--- src/rtl/ldiv_pkg.sv ---
// ---------------------------------------------------------------------------
// ldiv_pkg
// Shared definitions for the long-divider family (ldiv / lmul).
//   lmul_latency(qw)    : lmul register depth, input edge to output edge + 1
//   lmul_rec_w(..)      : packed width of one lmul stage record
//   abs_mag(x)          : sign/magnitude split helper, magnitude of a signed
//                         value sign-extended to ABS_W bits
//   lmul_rec_t          : stage-record layout at the default widths; modules
//                         rebuild the same field order at their own widths
//                         because a package cannot be parameterised
// ---------------------------------------------------------------------------
package ldiv_pkg;

   localparam int unsigned ABS_W       = 64;
   localparam int unsigned LMUL_DEF_NW = 10;
   localparam int unsigned LMUL_DEF_DW = 10;
   localparam int unsigned LMUL_DEF_QW = 10;

   // Stage record: {valid, neg, mag, denominator, remainder, acc}
   typedef struct packed {
      logic                                valid;
      logic                                neg;
      logic [LMUL_DEF_QW-1:0]              mag;
      logic [LMUL_DEF_DW-1:0]              denominator;
      logic [LMUL_DEF_NW-1:0]              remainder;
      logic [LMUL_DEF_QW+LMUL_DEF_DW-1:0]  acc;
   } lmul_rec_t;

   // Stage 0 + Q shift-add stages + output stage
   function automatic int unsigned lmul_latency(input int unsigned qw);
      return qw + 32'd2;
   endfunction

   function automatic int unsigned lmul_rec_w(input int unsigned nw,
                                              input int unsigned dw,
                                              input int unsigned qw);
      return 32'd2 + qw + dw + nw + (qw + dw);
   endfunction

   // Magnitude of a two's-complement value; the most-negative input maps to
   // its true magnitude when the caller keeps only the original width.
   function automatic logic [ABS_W-1:0] abs_mag(input logic signed [ABS_W-1:0] x);
      logic [ABS_W-1:0] m;
      if (x[ABS_W-1]) m = $unsigned(-x);
      else            m = $unsigned(x);
      return m;
   endfunction

endpackage

--- src/rtl/lmul_stage.sv ---
// ---------------------------------------------------------------------------
// lmul_stage
// One shift-add step of the lmul accumulator. Consumes quotient magnitude
// bit BIT_INDEX (MSB-first overall) and forwards the rest of the record.
//   clk, reset : clock, asynchronous active-high reset
//   rec_i      : stage record from the previous stage (packed)
//   rec_o      : registered stage record for the next stage (packed)
// ---------------------------------------------------------------------------
module lmul_stage
   import ldiv_pkg::*;
#(
   parameter int unsigned NUMERATOR_WIDTH   = 10,
   parameter int unsigned DENOMINATOR_WIDTH = 10,
   parameter int unsigned QUOTIENT_WIDTH    = 10,
   parameter int unsigned BIT_INDEX         = 0
) (
   input  logic                                                            clk,
   input  logic                                                            reset,
   input  logic [lmul_rec_w(NUMERATOR_WIDTH, DENOMINATOR_WIDTH, QUOTIENT_WIDTH)-1:0] rec_i,
   output logic [lmul_rec_w(NUMERATOR_WIDTH, DENOMINATOR_WIDTH, QUOTIENT_WIDTH)-1:0] rec_o
);

   localparam int unsigned NW = NUMERATOR_WIDTH;
   localparam int unsigned DW = DENOMINATOR_WIDTH;
   localparam int unsigned QW = QUOTIENT_WIDTH;
   localparam int unsigned AW = QW + DW;

   typedef struct packed {
      logic          valid;
      logic          neg;
      logic [QW-1:0] mag;
      logic [DW-1:0] denominator;
      logic [NW-1:0] remainder;
      logic [AW-1:0] acc;
   } rec_t;

   rec_t in_s;
   rec_t rec_d;
   rec_t rec_q;

   assign in_s = rec_i;

   // acc is wide enough for the full product, so the shift never drops a set bit
   always_comb begin
      rec_d     = in_s;
      rec_d.acc = (in_s.acc << 1) + (in_s.mag[BIT_INDEX] ? AW'(in_s.denominator) : AW'(0));
   end

   always_ff @(posedge clk or posedge reset) begin
      if (reset) rec_q <= '0;
      else       rec_q <= rec_d;
   end

   assign rec_o = rec_q;

endmodule

--- src/rtl/lmul.sv ---
// ---------------------------------------------------------------------------
// lmul
// Pipelined signed-by-unsigned multiply-accumulate:
//   numerator = quotient * denominator + remainder
// Recombines a truncating-division triple into its numerator and flags when
// the exact result does not fit NUMERATOR_WIDTH signed bits. Fixed latency,
// one result per clock, no backpressure.
//
// Ports
//   clk, reset      : clock (rising edge), asynchronous active-high reset
//   quotient_in     : signed quotient,       QUOTIENT_WIDTH bits
//   denominator_in  : unsigned denominator,  DENOMINATOR_WIDTH bits
//   remainder_in    : signed remainder,      NUMERATOR_WIDTH bits
//   valid_in        : triple sampled on this edge
//   numerator_out   : low NUMERATOR_WIDTH bits of q*d+r
//   overflow_out    : exact q*d+r not representable in NUMERATOR_WIDTH bits
//   check_fail_out  : triple inconsistent with truncating division
//   valid_out       : outputs hold a result this cycle
//
// Build option
//   LMUL_CHECK_EN : when defined, check_fail_out is computed in the output
//                   stage; otherwise it is constant 0 and no comparator exists.
// ---------------------------------------------------------------------------
module lmul
   import ldiv_pkg::*;
#(
   parameter int unsigned NUMERATOR_WIDTH   = 10,
   parameter int unsigned DENOMINATOR_WIDTH = 10,
   parameter int unsigned QUOTIENT_WIDTH    = 10
) (
   input  logic                                clk,
   input  logic                                reset,
   input  logic signed [QUOTIENT_WIDTH-1:0]    quotient_in,
   input  logic        [DENOMINATOR_WIDTH-1:0] denominator_in,
   input  logic signed [NUMERATOR_WIDTH-1:0]   remainder_in,
   input  logic                                valid_in,
   output logic signed [NUMERATOR_WIDTH-1:0]   numerator_out,
   output logic                                overflow_out,
   output logic                                check_fail_out,
   output logic                                valid_out
);

   localparam int unsigned NW    = NUMERATOR_WIDTH;
   localparam int unsigned DW    = DENOMINATOR_WIDTH;
   localparam int unsigned QW    = QUOTIENT_WIDTH;
   localparam int unsigned AW    = QW + DW;
   localparam int unsigned REC_W = lmul_rec_w(NW, DW, QW);
   // Sum width: exact for q*d+r, and at least NW+1 so the range test has a guard bit
   localparam int unsigned SW    = (QW + DW + 2 > NW + 1) ? (QW + DW + 2) : (NW + 1);
   localparam int unsigned HW    = SW - NW + 1;

   typedef struct packed {
      logic          valid;
      logic          neg;
      logic [QW-1:0] mag;
      logic [DW-1:0] denominator;
      logic [NW-1:0] remainder;
      logic [AW-1:0] acc;
   } rec_t;

   // -----------------------------------------------------------------------
   // Stage 0: sign/magnitude split of the quotient, capture the triple
   // -----------------------------------------------------------------------
   rec_t stage0_d;
   rec_t stage0_q;

   always_comb begin
      stage0_d             = '0;
      stage0_d.valid       = valid_in;
      stage0_d.neg         = quotient_in[QW-1];
      stage0_d.mag         = QW'(abs_mag(ABS_W'(quotient_in)));
      stage0_d.denominator = denominator_in;
      stage0_d.remainder   = remainder_in;
      stage0_d.acc         = '0;
   end

   always_ff @(posedge clk or posedge reset) begin
      if (reset) stage0_q <= '0;
      else       stage0_q <= stage0_d;
   end

   // -----------------------------------------------------------------------
   // Stages 1..Q: shift-add, MSB of the magnitude first
   // -----------------------------------------------------------------------
   rec_t pipe [0:QW];

   assign pipe[0] = stage0_q;

   for (genvar k = 1; k <= int'(QW); k++) begin : g_stage
      lmul_stage #(
         .NUMERATOR_WIDTH   (NW),
         .DENOMINATOR_WIDTH (DW),
         .QUOTIENT_WIDTH    (QW),
         .BIT_INDEX         (QW - k)
      ) u_stage (
         .clk   (clk),
         .reset (reset),
         .rec_i (pipe[k-1]),
         .rec_o (pipe[k])
      );
   end

   // -----------------------------------------------------------------------
   // Output stage: apply sign, add remainder, range and consistency checks
   // -----------------------------------------------------------------------
   rec_t tail;
   assign tail = pipe[QW];

   logic signed [SW-1:0] acc_s;
   logic signed [SW-1:0] rem_s;
   logic signed [SW-1:0] sum_c;
   logic        [HW-1:0] hi_c;

   logic          valid_out_d;
   logic [NW-1:0] numerator_d;
   logic          overflow_d;
   logic          check_fail_d;

   always_comb begin
      acc_s       = $signed({{(SW - AW){1'b0}}, tail.acc});
      rem_s       = $signed({{(SW - NW){tail.remainder[NW-1]}}, tail.remainder});
      sum_c       = (tail.neg ? -acc_s : acc_s) + rem_s;
      // Fits NW signed bits iff every bit from NW-1 upward equals the sign
      hi_c        = sum_c[SW-1:NW-1];
      valid_out_d = tail.valid;
      numerator_d = sum_c[NW-1:0];
      overflow_d  = !((hi_c == '0) || (hi_c == '1));
   end

`ifdef LMUL_CHECK_EN
   localparam int unsigned CW = (NW > DW) ? NW : DW;

   logic [CW-1:0] rem_abs_c;
   logic [CW-1:0] den_ext_c;
   logic          rem_nz_c;

   // |r| < d (or r == 0 when d == 0), and a nonzero r shares the result's sign
   always_comb begin
      rem_abs_c    = CW'(NW'(abs_mag(ABS_W'($signed(tail.remainder)))));
      den_ext_c    = CW'(tail.denominator);
      rem_nz_c     = (tail.remainder != '0);
      check_fail_d = (tail.denominator != '0) ? (rem_abs_c >= den_ext_c) : rem_nz_c;
      if (rem_nz_c && (tail.remainder[NW-1] != sum_c[SW-1])) check_fail_d = 1'b1;
   end
`else
   always_comb begin
      check_fail_d = 1'b0;
   end
`endif

   // Magnitude bits are fully consumed by the last shift-add stage
   logic unused_tail;
   assign unused_tail = ^{tail.mag, tail.denominator};

   logic          valid_out_q;
   logic [NW-1:0] numerator_q;
   logic          overflow_q;
   logic          check_fail_q;

   always_ff @(posedge clk or posedge reset) begin
      if (reset) begin
         valid_out_q  <= 1'b0;
         numerator_q  <= '0;
         overflow_q   <= 1'b0;
         check_fail_q <= 1'b0;
      end else begin
         valid_out_q  <= valid_out_d;
         numerator_q  <= numerator_d;
         overflow_q   <= overflow_d;
         check_fail_q <= check_fail_d;
      end
   end

   assign valid_out      = valid_out_q;
   assign numerator_out  = $signed(numerator_q);
   assign overflow_out   = overflow_q;
   assign check_fail_out = check_fail_q;

endmodule

--- config.mk ---
export PLATFORM = ihp-sg13g2
export DESIGN_NAME = lmul
export DESIGN_NICKNAME = d
export VERILOG_FILES = /design/src/rtl/ldiv_pkg.sv /design/src/rtl/lmul_stage.sv /design/src/rtl/lmul.sv
export SDC_FILE = /design/constraint.sdc
export NUM_CORES = 1
export LEC_CHECK = 0
export ABC_AREA = 1
export BUFFER_PORTS_ARGS = -buffer_cell sg13g2_buf_4
export CELL_PAD_IN_SITES_DETAIL_PLACEMENT = 1
export CELL_PAD_IN_SITES_GLOBAL_PLACEMENT = 1
export CORE_MARGIN = 24
export CORE_UTILIZATION = 55
export DETAILED_ROUTE_END_ITERATION = 8
export PLACE_DENSITY = 0.84
export SETUP_SLACK_MARGIN = 0.4
export SLEW_MARGIN = 20
export SYNTH_ARGS = -nofsm -noshare
export SYNTH_HDL_FRONTEND = slang
export SYNTH_HIERARCHICAL = 1
export SYNTH_SLANG_ARGS = --single-unit
--- constraint.sdc ---
create_clock -name clk -period 3.61 [get_ports clk]
set_input_delay 0.722 -clock clk [delete_from_list [all_inputs] [get_ports clk]]
set_output_delay 0.722 -clock clk [all_outputs]
set_load 0.05 [all_outputs]
==> impl_metrics.yaml, run 1 <==
synthesis:
  synth_cells: 1521
  synth.avg_cell_area_um2: 21.1
  syn_area_mm2: 0.0322
  ys_warn_count: 13
routing:
  wl_per_cell_um: 23.5
  drtIter0Drc: 393
  dr.pass1.iters: 5
  metal3WireLength_mm: 11.8
  metal2_length_mm: 27.9
  vias_per_cell: 5.84
  wl_metal4_um: 808
  drc: 0
  wl_mm: 40.6
  dr_total_vias: 10100
  drtAntennaViolNets: 0
worst_setup_path:
  crit_end: "overflow_out"
  cp.arrival_ns: 2.93
  cp.required_ns: 3.88
  ff2ff_setup_slack_ns: 0.96
  crit_type: "reg -> reg"
  critPathMaxFanout: 8
  r2r_cells: 25
  rr_endpoint: "overflow_out"
  critPathCaptureType: "register"
  crit_start: "g_stage[10].u_stage/rec_o[50]"
  timing.rr.start: "g_stage[10].u_stage/rec_o[50]"
  crit_path_start_kind: "register"
clocking:
  cts_buffers: 74
  cts_root_buf: "buf_8"
  postCtsResizedCells: 0
  clock_latency_ns: 0.39
  cts_tree: "built"
  cts_num_sinks: 454
  cts_setup_buffers: 0
  clkTransAtPathRegs_ns: 0.02
  clock_path_buffers: 3
  cts.hold.buffers_added: 0
  htreeDepth: 4
sta:
  max_freq_mhz: 377
  period_share_pct: 73.5
  rsz0062_at_grt: "false"
  min_period_ns: 2.65
  setup_viol: 0
  slew_headroom_pct: 84.6
  drv_slew: 0
  fin_worst_skew_ns: 0.0117
  tns_ns: 0
  worst_pin_slew_ns: 0.386
  final-hold-violation-count: 0
  drv_fanout: 1
global_route:
  grt_overflow: 0
  track_usage_pct: 6.44
  grt_pass1_vias: 10200
  antenna_found_initial: 0
  grt_max_degree: 17
  grt_pass1_wl_mm: 66.7
final_layout:
  syn_to_final_growth_pct: 14.6
  fillers: 3153
  utilization_pct: 64.1
  drive_gt1_share_pct: 11.2
  seq_area_mm2: 0.0222
  nets: 1755
  fin_cells: 1728
  n_antenna_cell: 0
  multiInputGateArea_mm2: 0.00858
die:
  num_io_pins: 46
  rows: 63
  die_y_um: 290
  coreArea_mm2: 0.0575
  start_util_pct: 55.9
  dieWidth_um: 290
  die-area_mm2: 0.0840
  tap_cells: 0
place:
  port_buffers: 44
  dp.cells: 1646
  dp_hpwl_mm: 27.5
  routabilityCongestion: 0.475
pwr:
  ir_drop_mv: 13.8
  leakagePower_uw: 1.41
  powerDensity_mw_per_mm2: 399
outcome:
  violations: "max-fanout violations"
  status: "complete, but fails checks"
worst_hold_path:
  worstHoldPathType: "reg -> reg"
flow_run:
  drv_cap: 0
## metrics by stage
step                worst slack (ns)  instance area [um^2]  power [uW]  hold slack [ns]
floorplan                       1.37                 32300        9570            0.184
global placement                1.18                 33200        9860            0.184
detailed placement             0.944                 33200       10000            0.185
CTS                            0.912                 36900       14800            0.183
global route                   0.580                 36900       15300            0.180
finish                         0.956                 36900       14700            0.187
## cell usage in the layout, fill, tap and decap left out, drive strengths merged, types with 2 or more instances in the layout
cell and instances:
a21oi 124, and2 9, and3 10, buf 213, dfrbpq 454, inv 178
nand2 195, nand2b 2, nand3 108, nand4 13, nor2 102, nor2b 66
nor3 30, nor4 3, o21ai 26, or2 5, tielo 19, xnor2 109
xor2 59
## worst max-delay path, cell delays in order, from the launching register on
cell and delay, ns:
dfrbpq_1 0.19, buf_1 0.19, inv_1 0.14, a21oi_1 0.12, xor2_1 0.15, nand2_1 0.11
nand2_2 0.06, nand3_1 0.07, nand2_1 0.07, nand2_2 0.06, nand2_1 0.05, nand2_1 0.08
o21ai_1 0.16, nand4_1 0.16, nand2_1 0.09, nand3_1 0.08, nand2_1 0.07, xor2_1 0.09
nor3_1 0.13, nand2_1 0.08, nor2_1 0.07, nand3_1 0.10, nor2_1 0.08, nand2_1 0.06
nand2_1 0.05, nand2_1 0.05
## flip-flops by register name, indices dropped and copies added, names as in the netlist
name / cells
g_stage.u_stage/rec_o: 410
pipe: 32
numerator_out: 10
overflow_out: 1
valid_out: 1
## worst min-delay path by stage
stage                            startpoint                             to  depth (start not counted)
2_1_floorplan  g_stage[9].u_stage/rec_o[20]  g_stage[10].u_stage/rec_o[20]                          0
4_1_cts        g_stage[4].u_stage/rec_o[44]   g_stage[5].u_stage/rec_o[44]                          0
3_5_place_dp                      pipe[549]   g_stage[1].u_stage/rec_o[29]                          0
6_report       g_stage[5].u_stage/rec_o[25]   g_stage[6].u_stage/rec_o[25]                          0
5_1_grt        g_stage[5].u_stage/rec_o[25]   g_stage[6].u_stage/rec_o[25]                          0
3_3_place_gp                      pipe[560]   g_stage[1].u_stage/rec_o[40]                          0
## per-layer routing
metal | global-route usage, % | vias up | share of wire, %
Metal3 | 7.04 | 129 | 29
Metal1 | - | 5624 | -
Metal5 | 0 | - | 0.12
Metal2 | 20.1 | 4330 | 69
Metal4 | 0.0914 | 3 | 2.0
## layout make-up
type / count / area share, %
sequential: 454 / 60.3
multi-input combinational: 864 / 23.3
clock buffer: 81 / 9.91
timing repair buffer: 132 / 3.47
inverter: 177 / 2.62
tie: 19 / 0.374
clock inverter: 1 / 0.0197
## power by group
group	switching, uW	internal, uW	total (uW)
Clock	1450	3240	4690
Combinational	1140	782	1930
Sequential	273	7830	8100
(Power assumes the default switching activity.)
==> run 2, diff against run 1 <==
CORE_UTILIZATION = 47   (was 55)
PLACE_DENSITY = 0.77   (was 0.84)
clock period = 2.2 ns   (was 3.61 ns; I/O delays follow)
==> run 2 against run 1 <==
The flow finishes with violations (max-fanout violations, negative setup slack). Clock power is 64% higher. Sequential cell count stayed put. Sequential share of layout area is 2.2 points lower. Sequential power is 64% higher. Worst hold slack worse by 0.056 ns. Clock-buffer cell count stayed put. First-iteration DRC count is 9.7% lower. Non-clock buffer count is 133 higher. Critical path depth is 6 higher. Routed wire length is 2.8% higher. Critical path type unchanged.
==> impl_metrics.yaml, run 2 (same netlist as run 1, synthesis figures left out) <==
final_layout:
  fin_cells: 1861
  n_antenna_cell: 0
  syn_to_final_growth_pct: 18.9
  largest_reg_flops: 410
  nets: 1888
  fin_area_mm2: 0.0382
  drive_gt1_share_pct: 15.7
  final_common_cell: "dfrbpq_1"
  layout_common_cells: "447 x dfrbpq_1, 174 x inv_1, 173 x buf_1"
worst_setup_path:
  critPathMaxFanout: 3
  crit_top_cell: "nand2_2"
  cp.arrival_ns: 2.79
  crit_path_start_kind: "register"
  slowest_stage: "dfrbpq_2"
  slowest_delay_ns: 0.19
  crit_type: "reg -> reg"
  cp.required_ns: 2.48
  critPathCaptureType: "register"
clocking:
  cts_tree: "built"
  clkTransAtPathRegs_ns: 0.02
  clock_latency_ns: 0.40
  clock_path_buffers: 3
  cts_root_buf: "buf_8"
  cts_num_sinks: 454
  cts_buffers: 74
  htreeDepth: 4
die:
  dieWidth_um: 310
  tap_cells: 0
  coreArea_mm2: 0.0671
  die-area_mm2: 0.0958
  num_io_pins: 46
  rows: 68
  start_util_pct: 47.9
  die_y_um: 310
routing:
  vias_per_cell: 5.49
  wl_mm: 41.8
  drtIter0Drc: 355
  drtAntennaViolNets: 0
  dr_total_vias: 10200
  wl_per_cell_um: 22.4
  drc: 0
  dr.pass1.iters: 6
place:
  port_buffers: 44
  dp.cells: 1701
  place_ws_ns: -0.272
  dp_hpwl_mm: 27.8
  routabilityCongestion: 0.457
  place_area_mm2: 0.0337
sta:
  fin_worst_skew_ns: 0.00849
  drv_slew: 0
  slew_headroom_pct: 88.4
  rsz0062_at_grt: "true"
  period_share_pct: 114
  drv_fanout: 1
  max_freq_mhz: 399
  layout_setup_ws_ns: -0.306
  holdWs_ns: 0.130
  setup_viol: 1
  final-hold-violation-count: 0
  worst_pin_slew_ns: 0.291
  min_period_ns: 2.51
global_route:
  track_usage_pct: 5.55
  antenna_found_initial: 0
  grt_pass1_wl_mm: 65.0
  grt_pass1_vias: 10200
  grt_max_degree: 17
  grt_overflow: 0
pwr:
  ir_drop_mv: 16.2
  leakagePower_uw: 1.92
  powerDensity_mw_per_mm2: 641
outcome:
  violations: "max-fanout violations, negative setup slack"
  status: "complete, but fails checks"
flow_run:
  drv_cap: 0
worst_hold_path:
  worstHoldPathType: "in -> reg"
run 2: cell count changes in the layout (fill, tap and decap cells not counted), sizes merged:
| cell | delta |
|---|---|
| buf | +133 |
run 2: layer usage:
| metal | routed length (um) | track usage, % | up-vias |
|---|---|---|---|
| Metal5 | 0 | 0 | - |
| Metal3 | 12100 | 6.16 | 97 |
| Metal1 | - | - | 5888 |
| Metal2 | 29200 | 17.2 | 4232 |
| Metal4 | 469 | 0 | 0 |
run 2: where the power goes:
group	switching [uW]	internal, uW	total [uW]
Combinational	1990	1550	3550
Sequential	451	12800	13300
Clock	2360	5310	7670
run 2: final cells by class:
type,instances,area [um^2]
repair buffers,265,2480
flip-flops and latches,454,22300
multi-input cells,864,8750
clock buffers,81,3650
tie cells,19,138
fillers,3953,28900
clock inverters,1,7.26
inverters,177,969
run 2: worst max-delay path: cells and delay by family (launching register included):
kind / cells / cell delay (ns)
flops: 1 / 0.19
xor+xnor: 2 / 0.26
simple gates: 27 / 1.78
buf+inv: 2 / 0.16
run 2: worst paths after layout:
check,to,slack [ns],cells after the start,from
hold reg to reg,g_stage[10].u_stage/rec_o[51],0.19,0,g_stage[9].u_stage/rec_o[51]
hold / removal,pipe[557],0.13,1,denominator_in[7]
max in group asynchronous,g_stage[5].u_stage/rec_o[41],1.14,5,reset
min in group asynchronous,g_stage[9].u_stage/rec_o[22],0.41,2,reset
setup / recovery,overflow_out,-0.31,31,g_stage[10].u_stage/rec_o[1]
setup reg to reg,overflow_out,-0.31,31,g_stage[10].u_stage/rec_o[1]
run 2: timing repair:
action | 4_1_cts | 5_1_grt
gates resized for setup | 7 | 71
endpoints found under the setup margin | 24 | 42
hold buffers | 0 | 0
gates cloned | 0 | 0
endpoints found under the hold margin | 0 | 0
setup buffers | 22 | 56
pin swaps | 7 | 49
run 2: per-stage QoR:
| step | setup TNS (ns) | util [%] | power, uW |
|---|---|---|---|
| 2_1_floorplan | -0.0421 | - | 15700 |
| 3_3_place_gp | -0.0978 | 50.2 | 16300 |
| 3_5_place_dp | -0.272 | 50.2 | 16500 |
| 4_1_cts | -0.253 | 55.9 | 24400 |
| 5_1_grt | -0.544 | 57.0 | 25500 |
| 6_report | -0.306 | 57.0 | 24500 |
==> run 3, diff against run 2 <==
SETUP_SLACK_MARGIN = unset   (was 0.4)
==> run 3 against run 2 <==
The run still ends with max-fanout violations, negative setup slack unresolved. Register-to-register slack got worse by 0.06 ns. Clock power barely moved. Global-route usage barely moved. Combinational power fell by 6.2%. Sequential share of layout area rose by 1.2 points.
==> impl_metrics.yaml, run 3 (same netlist as run 1, synthesis figures left out) <==
outcome:
  status: "complete, but fails checks"
  violations: "max-fanout violations, negative setup slack"
pwr:
  p_sw_uw: 4680
  power.total_uw: 24300
  ir_drop_mv: 13.7
  powerDensity_mw_per_mm2: 647
  p_sw_share_pct: 19.3
  power_frac_seq_pct: 54.7
  leakagePower_uw: 1.96
  clkPwrFrac_pct: 31.5
  p_int_uw: 19600
  power_frac_comb_pct: 13.7
sta:
  final-hold-violation-count: 0
  worst_pin_slew_ns: 0.300
  fin_worst_skew_ns: 0.00876
  drv_fanout: 1
  setup_viol: 1
  drv_slew: 0
  rsz0062_at_grt: "true"
  slew_headroom_pct: 88.0
  tns_ns: -0.362
  min_period_ns: 2.56
  max_freq_mhz: 390
  period_share_pct: 116
  layout_setup_ws_ns: -0.362
routing:
  wl_per_cell_um: 21.9
  drtAntennaViolNets: 0
  dr_total_vias: 9820
  drtIter0Drc: 304
  vias_per_cell: 5.48
  wl_mm: 39.3
  dr.pass1.iters: 4
  wl_metal4_um: 385
  metal2_length_mm: 27.6
  metal3WireLength_mm: 11.4
  drc: 0
die:
  tap_cells: 0
  die_y_um: 310
  die-area_mm2: 0.0958
  start_util_pct: 47.9
  rows: 68
  dieWidth_um: 310
  coreArea_mm2: 0.0671
  num_io_pins: 46
place:
  dp_hpwl_mm: 27.8
  routabilityCongestion: 0.457
  place_ws_ns: -0.272
  port_buffers: 44
final_layout:
  syn_to_final_growth_pct: 16.6
  n_antenna_cell: 0
  nets: 1820
  largest_reg_flops: 410
  drive_gt1_share_pct: 13.3
  final_common_cell: "dfrbpq_1"
  multiInputGateArea_mm2: 0.00864
  seq_area_mm2: 0.0222
  layout_common_cells: "452 x dfrbpq_1, 176 x inv_1, 130 x nand2_1"
  fillers: 3959
  utilization_pct: 55.8
global_route:
  track_usage_pct: 5.52
  grt_max_degree: 17
  grt_overflow: 0
  grt_pass1_wl_mm: 64.7
  grt_pass1_vias: 10100
  antenna_found_initial: 0
worst_setup_path:
  crit_type: "reg -> reg"
  cpLargestDelayFamily: "simple AND/OR/NAND/NOR gates"
  critPathMaxFanout: 3
  cp.arrival_ns: 2.84
  slowest_delay_ns: 0.18
  crit_buf_inv: 3
  crit_top_cell: "nand2_2"
  critPathCaptureType: "register"
  crit_path_start_kind: "register"
  cp.required_ns: 2.48
  slowest_stage: "dfrbpq_2"
clocking:
  htreeDepth: 4
  cts_buffers: 74
  cts_tree: "built"
  clkTransAtPathRegs_ns: 0.02
  cts_num_sinks: 454
  clock_latency_ns: 0.40
  cts_root_buf: "buf_8"
  clock_path_buffers: 3
worst_hold_path:
  worstHoldPathType: "in -> reg"
flow_run:
  drv_cap: 0
## run 3: cell count changes in the layout (fill, tap and decap cells not counted), sizes merged
cell  previous run  this run
buf            346       278
## run 3: per-layer routing
layer / share of wire, % / global-route usage, % / vias up
Metal5: 0 / 0 / -
Metal1: - / - / 5741
Metal4: 0.98 / 0 / 0
Metal3: 29 / 6.14 / 88
Metal2: 70 / 17.1 / 3991
## run 3: worst register-to-register path: cells and delay by family (launching register included)
kind                      cells  stage delay, ns
and+or+nand+nor              23            1.78
buffers and inverters         3            0.22
xor gates and xnor gates      2            0.26
DFF                           1            0.18
## run 3: path summary, 6_finish.rpt
path | from | endpoint | slack (ns) | cells past startpoint
min | denominator_in[7] | pipe[557] | 0.13 | 1
min reg2reg | pipe[541] | g_stage[1].u_stage/rec_o[21] | 0.19 | 0
min in group asynchronous | reset | g_stage[9].u_stage/rec_o[22] | 0.41 | 2
max in group asynchronous | reset | g_stage[5].u_stage/rec_o[41] | 1.13 | 5
max | g_stage[10].u_stage/rec_o[0] | overflow_out | -0.36 | 28
max reg2reg | g_stage[10].u_stage/rec_o[0] | overflow_out | -0.36 | 28
## run 3: through the flow
| stage | hold WS (ns) | instances | instance area [um^2] |
|---|---|---|---|
| final | 0.130 | 1793 | 37500 |
| after global routing | 0.0631 | 1793 | 37500 |
| after CTS | 0.0671 | 1788 | 37400 |
| after detailed placement | 0.185 | 1701 | 33700 |
| after global placement | 0.184 | 1701 | 33700 |
| after floorplan | 0.184 | 1539 | 32300 |
## run 3: cell type report
class | instances | share of cell area (%)
multi-input combinational | 864 | 23.1
sequential | 454 | 59.4
clock buffer | 81 | 9.74
tie | 19 | 0.368
clock inverter | 1 | 0.0194
timing repair buffer | 197 | 4.88
inverter | 177 | 2.58
## run 3: power by group through the flow
stage | Clock, uW | Sequential (uW) | Combinational (uW)
after detailed placement | 0 | 13300 | 3220
after global routing | 8110 | 13400 | 3730
after CTS | 7810 | 13300 | 3300
after floorplan | 0 | 13400 | 2340
final | 7650 | 13300 | 3330
after global placement | 0 | 13300 | 3050
## run 3: timing repair
| item | in CTS | in global routing |
|---|---|---|
| setup endpoints to repair | 1 | 1 |
| setup buffers | 5 | 6 |
| resized for setup | 2 | 19 |
| pin swaps | 3 | 24 |
| hold buffers | 0 | 0 |
